## config.mk

```make
export PLATFORM = asap7
export DESIGN_NAME = mul_issue
export DESIGN_NICKNAME = d
export VERILOG_FILES = /design/src/rtl/mul_issue.sv
export SDC_FILE = /design/constraint.sdc
export NUM_CORES = 2
export LEC_CHECK = 0
export ABC_AREA = 1
export BUFFER_PORTS_ARGS = -buffer_cell BUFx2_ASAP7_75t_R
export CELL_PAD_IN_SITES_DETAIL_PLACEMENT = 0
export CELL_PAD_IN_SITES_GLOBAL_PLACEMENT = 2
export CORE_MARGIN = 2
export CORE_UTILIZATION = 41
export CORNER = TC
export DETAILED_ROUTE_END_ITERATION = 8
export PLACE_DENSITY = 0.95
export SYNTH_ARGS = -nofsm -noshare
export SYNTH_HDL_FRONTEND = slang
export SYNTH_SLANG_ARGS = --single-unit
```

## constraint.sdc

```tcl
# times in ps, capacitances in fF
create_clock -name clk -period 1575 [get_ports clk]
set_clock_uncertainty 15 [all_clocks]
set_input_delay 315 -clock clk [delete_from_list [all_inputs] [get_ports clk]]
set_output_delay 315 -clock clk [all_outputs]
set_load 1 [all_outputs]
```

## src/rtl/mul_issue.sv

```systemverilog
// Single-issue wrapper around a combinational 32x32 multiplier: operands are registered,
// held for SETTLE cycles, then the selected product half is captured and handed off.

module mul32 (
    input  logic [31:0] a,
    input  logic [31:0] b,
    input  logic        mode,
    output logic [31:0] lo,
    output logic [31:0] hi
);
    logic [63:0] ext_a;
    logic [63:0] ext_b;
    logic [63:0] prod;

    // Sign-extending to 64 bits makes the truncated unsigned product equal the signed one.
    always_comb begin
        ext_a = {{32{mode & a[31]}}, a};
        ext_b = {{32{mode & b[31]}}, b};
        prod  = ext_a * ext_b;
    end

    assign lo = prod[31:0];
    assign hi = prod[63:32];
endmodule

module mul_issue #(
    parameter int unsigned SETTLE = 2
) (
    input  logic        clk,
    input  logic        rst,
    input  logic        in_valid,
    output logic        in_ready,
    input  logic [1:0]  op,
    input  logic [31:0] a,
    input  logic [31:0] b,
    output logic        out_valid,
    input  logic        out_ready,
    output logic [31:0] result,
    output logic        busy
);
    typedef enum logic [1:0] {
        StIdle = 2'd0,
        StWait = 2'd1,
        StDone = 2'd2
    } state_e;

    localparam logic [1:0] OpMul    = 2'b00;
    localparam logic [1:0] OpMulh   = 2'b01;
    localparam logic [1:0] OpMulhsu = 2'b10;
    localparam logic [1:0] OpMulhu  = 2'b11;

    state_e      state_q;
    logic [3:0]  cnt_q;
    logic [31:0] a_q;
    logic [31:0] b_q;
    logic [1:0]  op_q;
    logic [31:0] result_q;
    logic        out_valid_q;

    logic        mul_mode;
    logic [31:0] mul_lo;
    logic [31:0] mul_hi;
    logic [31:0] sel_res;

    assign mul_mode = ~op_q[1];

    mul32 u_mul32 (
        .a    (a_q),
        .b    (b_q),
        .mode (mul_mode),
        .lo   (mul_lo),
        .hi   (mul_hi)
    );

    // MULHSU runs unsigned and removes the 2^32*b term a negative rs1 would contribute.
    always_comb begin
        sel_res = mul_lo;
        unique case (op_q)
            OpMul:            sel_res = mul_lo;
            OpMulh, OpMulhu:  sel_res = mul_hi;
            OpMulhsu:         sel_res = mul_hi - (a_q[31] ? b_q : 32'd0);
            default:          sel_res = mul_lo;
        endcase
    end

    always_ff @(posedge clk) begin
        if (rst) begin
            state_q     <= StIdle;
            cnt_q       <= 4'd0;
            a_q         <= 32'd0;
            b_q         <= 32'd0;
            op_q        <= 2'd0;
            result_q    <= 32'd0;
            out_valid_q <= 1'b0;
        end else begin
            unique case (state_q)
                StIdle: begin
                    if (in_valid) begin
                        a_q     <= a;
                        b_q     <= b;
                        op_q    <= op;
                        cnt_q   <= 4'(SETTLE);
                        state_q <= StWait;
                    end
                end
                StWait: begin
                    if (cnt_q == 4'd1) begin
                        result_q    <= sel_res;
                        out_valid_q <= 1'b1;
                        cnt_q       <= 4'd0;
                        state_q     <= StDone;
                    end else begin
                        cnt_q <= cnt_q - 4'd1;
                    end
                end
                StDone: begin
                    if (out_ready) begin
                        out_valid_q <= 1'b0;
                        state_q     <= StIdle;
                    end
                end
                default: begin
                    out_valid_q <= 1'b0;
                    state_q     <= StIdle;
                end
            endcase
        end
    end

    assign in_ready  = (state_q == StIdle);
    assign busy      = (state_q != StIdle);
    assign out_valid = out_valid_q;
    assign result    = result_q;
endmodule

```

# After elaboration in Yosys (flattened, before gate mapping)
# Cells that the tools add are included.
totals:
  output_inout_bits: 35
  ff_bits: 105
  word_cells: 45
op_classes:
  n_addsub: 2
  n_mux: 12
  multipliers: 1
  n_reduce_logical: 10
  eq_ne: 9
  n_bitwise: 4
ops:
  columns: ["operator", "count"]
  rows:
  - ["$pmux W32 S3", 1]
  - ["$mul A33 B33 Y64", 1]
  - ["$mux W32", 1]
  - ["$sub A32 B32 Y32", 1]
  - ["$mux W4", 2]
  - ["$pmux W4 S2", 1]
  - ["$eq A2 B2 Y1 const B", 3]
  - ["$mux W2", 3]
  - ["$ne A2 B2 Y1 const B", 3]
  - ["$pmux W2 S3", 1]
  - ["$reduce_and A2 Y1", 3]
  - ["$reduce_and A3 Y1", 2]
  - ["$eq A2 B1 Y1 const B", 2]
  - ["$eq A4 B1 Y1 const B", 1]
  - ["$logic_not A2 Y1", 2]
  - ["$reduce_bool A2 Y1", 2]
  - ["$sub A4 B1 Y4 const B", 1]
  - ["$pmux W1 S3", 1]
  - ["$and A1 B1 Y1", 2]
  - ["$mux W1", 2]
  - ["$not A1 Y1", 2]
  - ["$reduce_or A2 Y1", 1]

# Logic depth before layout (Yosys ltp)
depth:
  depth_word: 5
  mapped_depth: 51
  mapped_depth_nobuf: 47

# Cells and area by module
# Synthesis repeated with hierarchy kept, for this count alone.
hier_totals:
  cells_unflattened: 6492
  area_unflattened_um2: 670.184
modules_own_cells:
  columns: ["module", "area_each_um2", "instances", "cells_each", "seq_area_each_um2"]
  rows:
  - ["mul32", 545.365, 1, 5412, 0.000]
  - ["mul_issue", 124.819, 1, 1080, 30.618]

# Least setup slack after synthesis
# Ideal clock, no wire load.
synth_timing:
  path_type: "reg2reg"
  from: "register a_q[1]"
  to: "register result_q[21] (netlist: result[21])"
  stages_incl_launch_ff: 48
  t_arrival_ps: 1382.5
  setup_slack_ps: 156.9
  path_buffers: 4
  required_time_ps: 1539.4
  cell_sequence: "DFFHQNx1 -> BUFx6f -> BUFx2 -> BUFx2 -> BUFx2 -> NOR2x1 -> XOR2x2 -> AO32x1 -> FAx1 -> INVx1 -> FAx1 -> INVx1 -> NAND2x2 -> INVx3 -> OAI21x1 -> XNOR2x2 -> NOR2x1 -> FAx1 -> (+12 left out) -> AO21x1 -> AO21x1 -> NAND2x1 -> NAND2x1 -> NAND2x1 -> NAND2x1 -> AND2x2 -> OAI21x1 -> NAND2x1 -> NOR3x1 -> NAND2x1 -> NAND2x1 -> AOI21x1 -> NOR2x1 -> NOR2x1 -> NOR2x1 -> OR3x1 -> AOI21x1"
synth_between:
  elab_chain_len: 3
synth_rtl:
  columns: ["item", "line_no", "source"]
  rows:
  - ["start: declaration", "54", "logic [31:0] a_q;"]
  - ["start signal: assignment", "90", "a_q <= 32'd0;"]
  - ["start signal: assignment", "99", "a_q <= a;"]
  - ["$mul A33 B33 Y64 *", "19", "prod = ext_a * ext_b;"]
  - ["$sub A32 B32 Y32", "81", "OpMulhsu: sel_res = mul_hi - (a_q[31] ? b_q : 32'd0);"]
  - ["$pmux W32 S3 *", "78", "unique case (op_q)"]
  - ["end signal: assignment", "108", "result_q <= sel_res;"]
  - ["end: declaration", "57", "logic [31:0] result_q;"]
# Every way passes the cells marked *; elsewhere a longest branch is shown, timed or not.
# A chain may end at the register's enable or synchronous reset.

# Final worst setup path
layout_timing:
  from: "register b_q[2]"
  to: "register result_q[25] (netlist: result[25])"
layout_between:
  elab_chain_len: 3
layout_rtl:
  columns: ["item", "line_no", "source"]
  rows:
  - ["start: declaration", "55", "logic [31:0] b_q;"]
  - ["start signal: assignment", "91", "b_q <= 32'd0;"]
  - ["start signal: assignment", "100", "b_q <= b;"]
  - ["$mul A33 B33 Y64 / $mux W32 (equally long branches)", "19, 81", null]
  - ["$sub A32 B32 Y32", "81", null]
  - ["$pmux W32 S3 *", "78", null]
# Marked as above.

==> flow_summary.toml <==
[layout]
multi_input_area_um2 = 522
final_nets = 7561
diodes = 0
fill_cells = 8659
most-common-layout-cells = "INVx1 (2085), NOR2x1 (1117), FAx1 (1025)"
area_growth_pct = 2.02
final-seq-area_um2 = 31.0
drive_above_1_share_pct = 17.6
layout_commonest_cell = "INVx1"

[clocking]
cts_repair_resize_count = 0
cts.clk_slew.worst_paths_ps = 28
cts_buffer_depth = 2
root_buffer = "BUFx8"
clk_latency_ps = 72
cts_setup_buffers = 0
numCtsBuffers = 9
clock-sinks = 105
cts_tree = "done"
ctsHtreeMaxLevel = 3
ctsHoldBuffers = 0

[timing]
period_minus_slack_ps = 1509
worst_pin_slew_ps = 247
rsz0062_at_grt = "false"
layout_setup_ws_ps = 66.5
finalSetupViolCount = 0
fmax_ghz = 0.663
slew_headroom_pct = 22.9
finalCritPeriodShare_pct = 95.8
slew_viol_final = 0
final_hold_viol_count = 0
fin_tns_setup_ps = 0

[min_path]
hold_class = "reg -> reg"

[worst_setup_path]
crit_required_ps = 1615
critPathMostFrequentCell = "NAND2x1"
critPathKind = "reg -> reg"
crit_slowest_cell = "FAx1"
critPathCaptureType = "flop"
cp_max_fo = 31
start_kind = "flop"
crit_arrival_ps = 1549
slowest_delay_ps = 121

[routing]
via_per_inst = 7.18
wl_um = 18400
routedWlPerCell_um = 2.69
firstDrtPassIters = 4
wl_m3_um = 8940
antenna_left = 0
wl_m4_um = 2740
vias = 49100
route.detailed.drc = 0
drtIter0Drc = 1196
m2_length_um = 6540

[yosys]
syn_nets = 7600
ys_seq_elements = 105
synth_ff_type = "DFFHQNx1"
synthCells = 6505
synth_warnings = 1
yosysSeqAreaShare_pct = 4.61
synth_area_um2 = 664
synthArstFlopShare_pct = 0
synth.distinct_cells = 38
synth_area_per_cell_um2 = 0.102

[placed_design]
io_buffers = 104
dp_hpwl_um = 15900
gp_congestion = 0.634
pre_cts_ws_ps = 79.0

[floorplanning]
die_x_um = 44.3
dieHeight_um = 44.3
rows = 148
die-area_um2 = 1960
ioPinCount = 105
start_util_pct = 41.4
core_area_um2 = 1610

[global_routing]
gr-total-overflow = 0
grt_max_degree = 67
grt_pass1_wl_um = 27600
globalRouteTotalUtil_pct = 11.5
grt_pass1_vias = 45900

[flow_run]
drv_cap = 0

[run_status]
status = "completed"
cell type report:
type | instances | area share (%)
inverter | 2095 | 13.5
timing repair buffer | 213 | 2.73
sequential | 105 | 4.58
multi-input combinational | 4042 | 77.1
clock buffer | 10 | 0.262
tap | 371 | 1.60
clock inverter | 6 | 0.196
routing by layer:
| metal | vias up | track usage, % | share of wire (%) |
|---|---|---|---|
| M2 | 28900 | 28.2 | 36 |
| M4 | 199 | 3.73 | 15 |
| M7 | - | 0 | 0 |
| M6 | 2 | 0.0344 | 0.10 |
| M1 | 16200 | - | - |
| M3 | 3806 | 23.0 | 49 |
| M5 | 17 | 0.800 | 0.97 |
worst max-delay path, delay by kind of cell, from the launching register on:
family	cells	cell delay, ps
AOI/OAI and AO/OA	13	320
xor gates and xnor gates	2	96
adders and majority gates	5	340
buffers and inverters	6	204
DFF	1	70
and+or+nand+nor	19	435
Yosys cell counts (17+ instances only):
cell	n	share of area, %
INVx1	2087	14
NOR2x1	1117	15
FAx1	1025	31
XOR2x2	347	8.4
NAND2x1	291	3.8
AND2x2	260	3.4
BUFx2	258	2.8
AO21x1	219	2.9
AOI21x1	163	2.9
OA21x2	154	2.4
OAI21x1	131	2.3
DFFHQNx1	105	4.6
AND3x1	55	0.72
AO32x1	52	0.91
OR3x1	39	0.51
XNOR2x2	32	0.77
OA211x2	25	0.44
NAND3x1	22	0.53
AOI221x1	21	0.65
MAJx2	17	0.34
cells by family after synthesis:
kind of cell | after synthesis | share of synthesized area (%)
compound gates | 782 | 12.8
fa+ha+maj | 1042 | 31.8
simple gates | 1838 | 24.9
xor+xnor | 380 | 9.18
buf+inv | 2358 | 16.7
flops | 105 | 4.61
sequential cells by signal (all words and copies together) (netlist names):
signal	cells
a_q	32
b_q	32
result	32
cnt_q	4
op_q	2
state_q	2
out_valid	1
path summary, 6_finish.rpt:
check	cells past startpoint	slack (ps)	from	endpoint
setup / recovery	45	66	b_q[2]$_SDFFE_PP0P_	result[25]$_SDFFE_PP0P_
hold / removal	1	47	result[13]$_SDFFE_PP0P_	result[13]$_SDFFE_PP0P_
setup reg to reg	45	66	b_q[2]$_SDFFE_PP0P_	result[25]$_SDFFE_PP0P_
hold reg to reg	1	47	result[13]$_SDFFE_PP0P_	result[13]$_SDFFE_PP0P_
stage by stage:
| step | instances | instance area [µm²] | hold slack, ps | utilization [%] |
|---|---|---|---|---|
| after global routing | 6842 | 678 | 49.0 | 42.2 |
| final | 6842 | 678 | 47.0 | 42.2 |
| after CTS | 6842 | 678 | 47.1 | 42.2 |
| after floorplan | 6505 | 664 | 43.7 | - |
| after global placement | 6826 | 675 | 46.1 | 42.0 |
| after detailed placement | 6826 | 675 | 46.7 | 42.0 |
Power is not shown: default switching activity piles up to over one toggle a cycle in this logic, so the estimate is an artifact.
